File: src/rtl/rr_arb.sv
// rr_arb: round-robin arbiter with registered one-hot and encoded grant outputs.
// Optional grant locking is enabled by defining RR_ARB_LOCK_EN. With it, a holder
// keeps the grant for up to HOLD_MAX consecutive cycles while it keeps requesting.
// Without it, arbitration happens every cycle and the holder rotates to lowest priority.
module rr_arb #(
  parameter int N        = 16,
  parameter int IDW      = $clog2(N),
  parameter int HOLD_MAX = 8
) (
  input  logic           clk,
  input  logic           rst,
  input  logic [N-1:0]   req,
  output logic [N-1:0]   gnt,
  output logic [IDW-1:0] gnt_id,
  output logic           gnt_valid
);

  typedef enum logic {
    IDLE,
    GRANT
  } state_e;

  state_e         state_q, state_d;
  logic [IDW-1:0] ptr_q, ptr_d;
  logic [N-1:0]   gnt_q, gnt_d;
  logic [IDW-1:0] id_q, id_d;
  logic           valid_q, valid_d;

`ifdef RR_ARB_LOCK_EN
  localparam int HW = $clog2(HOLD_MAX + 1);
  logic [HW-1:0]  hold_q, hold_d;
`endif

  logic [N-1:0]   candReq;
  logic [IDW-1:0] winId;
  logic [N-1:0]   winOneHot;
  logic           lockKeep;
  logic           doGrant;
  logic           doDrop;

  assign gnt       = gnt_q;
  assign gnt_id    = id_q;
  assign gnt_valid = valid_q;

  // Circular priority scan starting at p; index wrap is explicit so any N works.
  function automatic logic [IDW-1:0] pick(input logic [N-1:0] r, input logic [IDW-1:0] p);
    logic [IDW-1:0] w;
    logic [IDW-1:0] iv;
    logic           found;
    int             idx;
    w     = '0;
    found = 1'b0;
    for (int off = 0; off < N; off++) begin
      idx = int'(p) + off;
      if (idx >= N) idx = idx - N;
      iv = idx[IDW-1:0];
      if (!found && r[iv]) begin
        found = 1'b1;
        w     = iv;
      end
    end
    return w;
  endfunction

  // Pointer moves just past the winner, wrapping from N-1 back to 0.
  function automatic logic [IDW-1:0] nextPtr(input logic [IDW-1:0] w);
    if (int'(w) == N - 1) return '0;
    return w + IDW'(1);
  endfunction

  // Decide whether the current holder keeps its grant and which requests compete.
  always_comb begin
    lockKeep = 1'b0;
    candReq  = req;
`ifdef RR_ARB_LOCK_EN
    if (state_q == GRANT && req[id_q]) begin
      if (int'(hold_q) < HOLD_MAX - 1) begin
        lockKeep = 1'b1;
      end else if ((req & ~gnt_q) != '0) begin
        candReq = req & ~gnt_q;
      end
    end
`endif
    winId     = pick(candReq, ptr_q);
    winOneHot = {{(N-1){1'b0}}, 1'b1} << winId;
  end

  // Next-state logic: a new grant, a drop back to idle, or an unchanged locked grant.
  always_comb begin
    doGrant = 1'b0;
    doDrop  = 1'b0;
    case (state_q)
      IDLE:    doGrant = (req != '0);
      GRANT: begin
        doGrant = !lockKeep && (req != '0);
        doDrop  = !lockKeep && (req == '0);
      end
      default: doDrop = 1'b1;
    endcase

    state_d = state_q;
    ptr_d   = ptr_q;
    gnt_d   = gnt_q;
    id_d    = id_q;
    valid_d = valid_q;
`ifdef RR_ARB_LOCK_EN
    hold_d  = hold_q;
    if (lockKeep) hold_d = hold_q + HW'(1);
`endif

    if (doGrant) begin
      state_d = GRANT;
      ptr_d   = nextPtr(winId);
      gnt_d   = winOneHot;
      id_d    = winId;
      valid_d = 1'b1;
`ifdef RR_ARB_LOCK_EN
      hold_d  = '0;
`endif
    end else if (doDrop) begin
      state_d = IDLE;
      gnt_d   = '0;
      id_d    = '0;
      valid_d = 1'b0;
`ifdef RR_ARB_LOCK_EN
      hold_d  = '0;
`endif
    end
  end

  // State and registered outputs; reset abandons any grant and restarts priority at 0.
  always_ff @(posedge clk or posedge rst) begin
    if (rst) begin
      state_q <= IDLE;
      ptr_q   <= '0;
      gnt_q   <= '0;
      id_q    <= '0;
      valid_q <= 1'b0;
`ifdef RR_ARB_LOCK_EN
      hold_q  <= '0;
`endif
    end else begin
      state_q <= state_d;
      ptr_q   <= ptr_d;
      gnt_q   <= gnt_d;
      id_q    <= id_d;
      valid_q <= valid_d;
`ifdef RR_ARB_LOCK_EN
      hold_q  <= hold_d;
`endif
    end
  end

endmodule

File: config.mk
export PLATFORM = ihp-sg13g2
export DESIGN_NAME = rr_arb
export DESIGN_NICKNAME = d
export VERILOG_FILES = /design/src/rtl/rr_arb.sv
export SDC_FILE = /design/constraint.sdc
export NUM_CORES = 1
export LEC_CHECK = 0
export BUFFER_PORTS_ARGS = -buffer_cell sg13g2_buf_2
export CELL_PAD_IN_SITES_DETAIL_PLACEMENT = 0
export CELL_PAD_IN_SITES_GLOBAL_PLACEMENT = 1
export CORE_MARGIN = 17
export CORE_UTILIZATION = 30
export CTS_CLUSTER_DIAMETER = 30
export DETAILED_ROUTE_END_ITERATION = 10
export HOLD_SLACK_MARGIN = 0.03
export MAX_ROUTING_LAYER = Metal4
export PLACE_DENSITY = 0.54
export SYNTH_ARGS = -nofsm -noshare
export SYNTH_HDL_FRONTEND = slang
export SYNTH_SLANG_ARGS = --single-unit
export TNS_END_PERCENT = 5
File: constraint.sdc
create_clock -name clk -period 3.2 [get_ports clk]
set_input_delay 0.64 -clock clk [delete_from_list [all_inputs] [get_ports clk]]
set_output_delay 0.64 -clock clk [all_outputs]
set_load 0.005 [all_outputs]
==> results of run 1 <==
==> final cells by class <==
type / count / area (sq um)
flip-flops and latches: 25 / 1220
clock buffers: 5 / 72.6
repair buffers: 84 / 684
multi-input cells: 341 / 4000
clock inverters: 3 / 16.3
inverters: 8 / 43.5
fillers: 1263 / 12100
==> critical path: cells and delay by family (launching register included) <==
family / cells / cell delay, ns
AO/OA/AOI/OAI: 2 / 0.22
buffers and inverters: 4 / 0.71
flip-flops: 1 / 0.30
multiplexers: 2 / 0.56
AND/OR/NAND/NOR: 5 / 1.03
==> logic make-up after synthesis <==
family	after synthesis	share of synthesized area
xor+xnor	7	0.0179
simple gates	190	0.305
buf+inv	47	0.0817
mux	56	0.221
flops	25	0.215
compound gates	88	0.159
==> metrics by stage <==
step | worst slack (ns) | cell area, sq um | hold WS [ns] | util | std cells
2_1_floorplan | 0.630 | 5690 | 0.270 | - | 413
3_3_place_gp | 0.251 | 5950 | 0.273 | 0.328 | 458
3_5_place_dp | 0.226 | 5950 | 0.276 | 0.328 | 458
4_1_cts | 0.250 | 6040 | 0.289 | 0.333 | 466
5_1_grt | 0.00191 | 6040 | 0.303 | 0.333 | 466
6_report | 0.251 | 6040 | 0.286 | 0.333 | 466
==> Yosys cell counts, types with 2 or more instances <==
library cell / n / share of area
and2_1: 10 / 0.016
nand2b_2: 2 / 0.0051
and4_1: 4 / 0.010
a22oi_1: 14 / 0.027
nand4_1: 13 / 0.025
o21ai_1: 35 / 0.056
a221oi_1: 10 / 0.026
and3_1: 4 / 0.0089
nand2_1: 48 / 0.061
nand3b_1: 3 / 0.0067
nand2b_1: 10 / 0.016
buf_16: 2 / 0.016
buf_4: 4 / 0.010
mux2_1: 44 / 0.14
nor2b_1: 9 / 0.014
nor3_1: 12 / 0.019
dfrbpq_1: 25 / 0.22
a21oi_1: 21 / 0.033
nor4_1: 8 / 0.015
nor2_1: 24 / 0.031
inv_1: 8 / 0.0077
nand3_1: 29 / 0.046
or3_1: 2 / 0.0045
or2_1: 7 / 0.011
mux4_1: 12 / 0.080
buf_2: 9 / 0.014
buf_1: 23 / 0.029
a21o_1: 8 / 0.018
or4_1: 2 / 0.0051
xnor2_1: 6 / 0.015
nor4_2: 2 / 0.0077
==> sequential cells by signal, summed over array words and instances, names as in the netlist <==
| register | cells |
|---|---|
| state_q | 1 |
| gnt_id | 4 |
| gnt | 16 |
| ptr_q | 4 |
==> worst paths after layout <==
check	depth (start not counted)	startpoint	endpoint
hold reg to reg	2	gnt[11]$_DFFE_PP0P_	gnt[11]$_DFFE_PP0P_
setup reg to reg	13	ptr_q[1]$_DFFE_PP0P_	gnt[0]$_DFFE_PP0P_
setup / recovery	13	ptr_q[1]$_DFFE_PP0P_	gnt[0]$_DFFE_PP0P_
min in group asynchronous	2	rst	gnt[8]$_DFFE_PP0P_
max in group asynchronous	3	rst	gnt_id[0]$_DFFE_PP0P_
hold / removal	2	gnt[11]$_DFFE_PP0P_	gnt[11]$_DFFE_PP0P_
==> metal layers <==
layer	GRT usage	up-vias
Metal2	0.179	1618
Metal4	0.00108	0
Metal1	-	1650
Metal5	-	-
Metal3	0.107	48
==> run_results.csv, run 1 <==
group,metric,value,unit
outcome,status,"complete, no violations",
routing,wl_metal2,8290,um
floorplan,die_area,0.0295,sq mm
sta,maxSlewHeadroom,0.820,
sta,finalHoldViolCount,0,
setup_path,required,3.26,ns
yosys,synth_area,0.00569,sq mm
routing,remaining_drc_errors,0,
setup_path,crit_slowest_cell,"nand4_1",
floorplan,start_util,0.313,
sta,tns,0,ns
grt,grt.overflow.total,0,
setup_path,worst-r2r-setup-slack,0.25,ns
floorplan,core-area,0.0182,sq mm
placement,numPortBuffers,38,
setup_path,crit_type,"flop to flop",
cells_and_area,final_cell_mix,"48 x nand2_1, 44 x mux2_1, 43 x buf_1",
grt,track_usage,0.0965,
cells_and_area,fin_nets,483,
clocking,cts_tree,"done",
sta,period_share,0.922,
clocking,cts.sinks,25,
yosys,syn_avg_cell_area,13.8,sq um
sta,tightest_slew,0.452,ns
run,cap_violations,0,
floorplan,tap_cells,0,
routing,wl_metal3,6760,um
clocking,htreeDepth,2,
clocking,hold_buffers,0,
sta,setup_viol_count_final,0,
setup_path,crit_top_cell,"buf_1",
routing,drtAntennaViolNets,0,
floorplan,io_pins,39,
setup_path,max_stage_delay,0.35,ns
clocking,cts_buffers,5,
clocking,path_clk_slew,0.05,ns
sta,rsz0062_at_grt,"false",
setup_path,endpoint_kind,"flop",
yosys,synth_ff_type,"dfrbpq_1",
yosys,yosys_warnings,1,
setup_path,cp-start-kind,"flop",
cells_and_area,antennaDiodeCount,0,
routing,wl_per_cell,33.1,um
sta,clock-skew-final,0.00421,ns
placement,dp_hpwl,12800,um
placement,place_congestion,0.684,
setup_path,cp_max_fo,8,
setup_path,cp_cell_sequence,"buf_1 > buf_1 > mux2_1 > buf_1 > mux4_1 > inv_1 > nand2b_1 > a221oi_1 > or4_1 > nand4_1 > or2_1 > or4_1 > o21ai_1",
yosys,syn_nets,431,
routing,routed_wl,15400,um
routing,wl_metal4,354,um
sta,slew_viol_final,0,
clocking,clkLatencyLatePin,0.19,ns
yosys,ys_seq_area_frac,0.215,
cells_and_area,syn2layout_area_growth,6.19,%
sta,drv_fanout,0,
grt,grt_pass1_wl,23500,um
routing,drt-vias-per-instance,7.12,
cells_and_area,layout.cells.most_common,"nand2_1",
sta,period_needed,2.95,ns
yosys,synth_cell_types,34,
cells_and_area,drive_above_1_share,0.109,
grt,grt_max_degree,9,
floorplan,num_rows,35,
routing,firstDrtPassIters,4,
yosys,ys_ff_latch,25,
grt,antenna_found_initial,0,
floorplan,die_h,172,um
clocking,cts_buffer_depth,2,
floorplan,die_w,172,um
hold_path,hp-class,"flop to flop",
routing,dr_total_vias,3316,
clocking,ctsResizeCount,0,
setup_path,crit_arrival,3.01,ns
clocking,cts-root-buf,"buf_4",
grt,grt_pass1_vias,3432,
clocking,cts_setup_buffers,0,
routing,first_iter_violations,217,
routing,top_layer,"Metal4",
sta,fmax,339,MHz
yosys,netlist_instances,413,
Power of run 1 is left out: the tool's default activity adds up to more than one toggle a clock period on the data nets, which glitch-free logic cannot reach.
==> run 2, diff against run 1 <==
Settings changed: CORE_MARGIN 17 to 20.
==> run 2 against run 1 <==
Against the previous run: clock skew shrank 0.0017 ns; global-route usage decreased by 0.75 points; non-clock buffer count did not move; sequential share of layout area stayed put; sequential cell count is the same; wire length shrank 2.2%; via count grew 1.1%; first-iteration DRC count shrank 39%; utilization did not move; hold slack about the same; die area rose by 7.1%; count of clock-buffer cells in the layout is the same; critical path type unchanged.
==> run_results.csv, run 2 (synthesized netlist as in run 1, its figures left out) <==
group,metric,value,unit
setup_path,cp_max_fo,8,
sta,setup_viol_count_final,0,
grt,grt_pass1_wl,23200,um
clocking,cts_buffers,5,
grt,grt.overflow.total,0,
clocking,cts_setup_buffers,0,
cells_and_area,largest_register_ffs,16,
floorplan,die_w,178,um
sta,finalHoldViolCount,0,
sta,clock-skew-final,0.00250,ns
routing,firstDrtPassIters,4,
floorplan,die_h,178,um
clocking,htreeDepth,2,
setup_path,crit_family,"simple AND/OR/NAND/NOR gates",
floorplan,tap_cells,0,
clocking,ctsResizeCount,0,
sta,whs,0.286,ns
sta,drv_fanout,0,
clocking,cts-root-buf,"buf_4",
floorplan,core-area,0.0182,sq mm
placement,dp_hpwl,12600,um
grt,antenna_found_initial,0,
sta,tightest_slew,0.354,ns
setup_path,cp_cell_sequence,"buf_2 > buf_1 > mux2_1 > nand3_1 > nand4_1 > nor4_2 > nand3_1 > nor4_2 > nor3_1 > o21ai_1 > nand4_1 > or2_1 > a21o_1",
grt,grt_pass1_vias,3517,
clocking,hold_buffers,0,
setup_path,critPathBufInv,2,
grt,grt_max_degree,9,
setup_path,max_stage_delay,0.35,ns
floorplan,start_util,0.313,
outcome,status,"complete, no violations",
run,cap_violations,0,
placement,dp_slack,0.250,ns
setup_path,cp-start-kind,"flop",
floorplan,num_rows,35,
placement,place_congestion,0.639,
setup_path,crit_slowest_cell,"nor4_2",
routing,first_iter_violations,132,
routing,drtAntennaViolNets,0,
sta,period_share,0.907,
cells_and_area,fin_nets,483,
routing,routed_wl,15100,um
placement,numPortBuffers,38,
setup_path,required,3.29,ns
routing,dr_total_vias,3354,
sta,slew_viol_final,0,
cells_and_area,antennaDiodeCount,0,
routing,wl_per_cell,32.3,um
cells_and_area,fillers,1252,
setup_path,endpoint_kind,"flop",
cells_and_area,drive_above_1_share,0.109,
setup_path,crit_arrival,2.99,ns
routing,drt-vias-per-instance,7.20,
sta,tns,0,ns
sta,period_needed,2.90,ns
clocking,path_clk_slew,0.05,ns
routing,remaining_drc_errors,0,
cells_and_area,final_cell_mix,"48 x nand2_1, 44 x mux2_1, 43 x buf_1",
hold_path,hp-class,"flop to flop",
cells_and_area,fin_util,0.333,
sta,fmax,345,MHz
setup_path,crit_type,"flop to flop",
floorplan,die_area,0.0316,sq mm
grt,track_usage,0.0890,
sta,rsz0062_at_grt,"false",
cells_and_area,syn2layout_area_growth,6.19,%
clocking,clkLatencyLatePin,0.19,ns
floorplan,io_pins,39,
sta,maxSlewHeadroom,0.859,
clocking,cts_buffer_depth,2,
clocking,cts_tree,"done",
sta,setup_slack,0.297,ns
cells_and_area,layout.cells.most_common,"nand2_1",
clocking,cts.sinks,25,
## run 2: cell counts in the layout (fill, tap and decap cells not counted)
No cell type changed its count.
## run 2: per-stage QoR
stage | instance area (sq um) | instances
after floorplan | 5690 | 413
after global placement | 5950 | 458
after detailed placement | 5950 | 458
after CTS | 6040 | 466
after global routing | 6040 | 466
final | 6040 | 466
## run 2: final timing paths
kind / slack (ns) / cells after the start / startpoint / to
worst max-delay path: 0.30 / 13 / ptr_q[0]$_DFFE_PP0P_ / ptr_q[3]$_DFFE_PP0P_
worst min-delay path: 0.29 / 2 / gnt[8]$_DFFE_PP0P_ / gnt[8]$_DFFE_PP0P_
worst max register to register: 0.30 / 13 / ptr_q[0]$_DFFE_PP0P_ / ptr_q[3]$_DFFE_PP0P_
worst min register to register: 0.29 / 2 / gnt[8]$_DFFE_PP0P_ / gnt[8]$_DFFE_PP0P_
max in group asynchronous: 1.89 / 4 / rst / gnt_id[3]$_DFFE_PP0P_
min in group asynchronous: 0.84 / 2 / rst / ptr_q[1]$_DFFE_PP0P_
## run 2: cell type report
class	instances	area, sq um	area share
inverters	8	43.5	0.00721
repair buffers	84	684	0.113
multi-input cells	341	4000	0.662
clock buffers	5	72.6	0.0120
clock inverters	3	16.3	0.00270
flip-flops and latches	25	1220	0.203
## run 2: worst min-delay path: cells and delay by family (launching register included)
kind,cells,cell delay (ns)
DFF,1,0.18
AOI/OAI and AO/OA,1,0.04
and+or+nand+nor,1,0.03
## run 2: layer usage
metal / routed length [um] / vias up / GRT usage / share of wire
Metal5: 0 / - / - / 0
Metal3: 6590 / 80 / 0.0997 / 0.44
Metal4: 756 / 0 / 0 / 0.050
Metal2: 7720 / 1620 / 0.164 / 0.51
Metal1: - / 1654 / - / -
Power of run 2 is left out for the same reason.
==> run 3, diff against run 2 <==
Clock period 3.2 ns to 2.8 ns, I/O delays scaled along.
==> run 3 against run 2 <==
Against the previous run: sequential share of layout area is 0.50 points lower; wire length increased by 0.42%; die area unchanged; sequential cell count is the same; hold slack improved by 0.0013 ns; final area grew 2.8%.
==> run_results.csv, run 3 (synthesized netlist as in run 1, its figures left out) <==
group,metric,value,unit
routing,first_iter_violations,221,
sta,whs,0.287,ns
grt,track_usage,0.0888,
sta,slew_viol_final,0,
floorplan,io_pins,39,
placement,dp_hpwl,12800,um
setup_path,cp_max_fo,7,
sta,drv_fanout,0,
clocking,cts_buffers,5,
cells_and_area,largest_register_ffs,16,
outcome,status,"complete, no violations",
floorplan,start_util,0.313,
sta,clock-skew-final,0.00323,ns
run,cap_violations,0,
sta,finalHoldViolCount,0,
floorplan,core-area,0.0182,sq mm
setup_path,crit_arrival,2.68,ns
routing,wl_per_cell,31.6,um
setup_path,required,2.86,ns
sta,period_needed,2.62,ns
grt,grt_max_degree,9,
clocking,htreeDepth,2,
placement,place_congestion,0.649,
routing,dr_total_vias,3407,
placement,dpl-instance-area,0.00606,sq mm
setup_path,cp-start-kind,"flop",
setup_path,crit_slowest_cell,"mux4_1",
clocking,clkLatencyLatePin,0.19,ns
clocking,hold_buffers,0,
hold_path,hp-class,"flop to flop",
clocking,cts_tree,"done",
sta,period_share,0.936,
grt,grt.overflow.total,0,
routing,remaining_drc_errors,0,
setup_path,cp_cell_sequence,"buf_1 > nand3_1 > xnor2_1 > mux4_1 > nor4_2 > buf_1 > nand4_1 > a21oi_1 > nor3_1 > o21ai_1 > and2_1 > nand2b_2 > o21ai_1",
grt,antenna_found_initial,0,
cells_and_area,stdcell_area,0.00621,sq mm
clocking,path_clk_slew,0.05,ns
floorplan,tap_cells,0,
routing,drtAntennaViolNets,0,
clocking,cts-root-buf,"buf_4",
cells_and_area,antennaDiodeCount,0,
cells_and_area,final_cell_mix,"50 x buf_1, 48 x nand2_1, 45 x buf_2",
placement,numPortBuffers,38,
sta,fmax,381,MHz
floorplan,die_w,178,um
routing,firstDrtPassIters,4,
cells_and_area,syn2layout_area_growth,9.19,%
grt,grt_pass1_wl,23100,um
floorplan,die_h,178,um
floorplan,num_rows,35,
clocking,cts_buffer_depth,2,
clocking,cts.sinks,25,
cells_and_area,layout.cells.most_common,"buf_1",
sta,maxSlewHeadroom,0.860,
cells_and_area,drive_above_1_share,0.138,
routing,drt-vias-per-instance,7.11,
routing,routed_wl,15100,um
floorplan,die_area,0.0316,sq mm
cells_and_area,fin_nets,496,
setup_path,max_stage_delay,0.37,ns
setup_path,endpoint_kind,"flop",
sta,setup_viol_count_final,0,
setup_path,crit_type,"flop to flop",
cells_and_area,fillers,1258,
sta,tightest_slew,0.350,ns
grt,grt_pass1_vias,3471,
## run 3: cell count changes in the layout (fill, tap and decap cells not counted), moves of 2 or more
cell,delta
dfrbpq_2,+2
buf_2,+4
buf_1,+7
nor2b_2,+3
buf_8,+2
nor2b_1,-3
dfrbpq_1,-2
## run 3: area by class of cell
cell class	instances	area, sq um	area share
multi-input cells	341	4030	0.649
flip-flops and latches	25	1230	0.198
repair buffers	97	818	0.132
clock buffers	5	72.6	0.0117
inverters	8	43.5	0.00701
clock inverters	3	16.3	0.00263
## run 3: critical path: cells and delay by family (launching register included)
kind / cells / cell delay [ns]
buffers and inverters: 2 / 0.30
and+or+nand+nor: 6 / 0.92
muxes: 1 / 0.37
DFF: 1 / 0.27
xor gates and xnor gates: 1 / 0.28
AOI/OAI and AO/OA: 3 / 0.33
## run 3: routing by layer
metal   part of all wire  GRT usage  vias up  routed length, um
Metal5                 0          -        -                  0
Metal3              0.44     0.0987      108               6590
Metal2              0.52      0.164     1615               7800
Metal1                 -          -     1684                  -
Metal4             0.049    0.00116        0                734
## run 3: per-stage QoR
step	setup TNS, ns	utilization	setup WS, ns	instances
after global placement	-0.00951	0.333	-0.00814	468
after CTS	0	0.338	0.0152	476
after detailed placement	-0.254	0.333	-0.0435	468
after global routing	-0.00384	0.342	-0.00384	479
final	0	0.342	0.178	479
after floorplan	0	-	0.310	413
## run 3: repair_timing
item	4_1_cts	5_1_grt
endpoints found under the setup margin	0	21
resized for setup	0	12
setup buffers	0	3
## run 3: final timing paths
path / from / endpoint / slack [ns] / cells past startpoint
max: ptr_q[0]$_DFFE_PP0P_ / gnt[2]$_DFFE_PP0P_ / 0.18 / 13
min: gnt[10]$_DFFE_PP0P_ / gnt[10]$_DFFE_PP0P_ / 0.29 / 2
max reg2reg: ptr_q[0]$_DFFE_PP0P_ / gnt[2]$_DFFE_PP0P_ / 0.18 / 13
min reg2reg: gnt[10]$_DFFE_PP0P_ / gnt[10]$_DFFE_PP0P_ / 0.29 / 2
max in group asynchronous: rst / gnt_id[3]$_DFFE_PP0P_ / 1.60 / 4
min in group asynchronous: rst / gnt[14]$_DFFE_PP0P_ / 0.67 / 2
Power of run 3 is left out for the same reason.
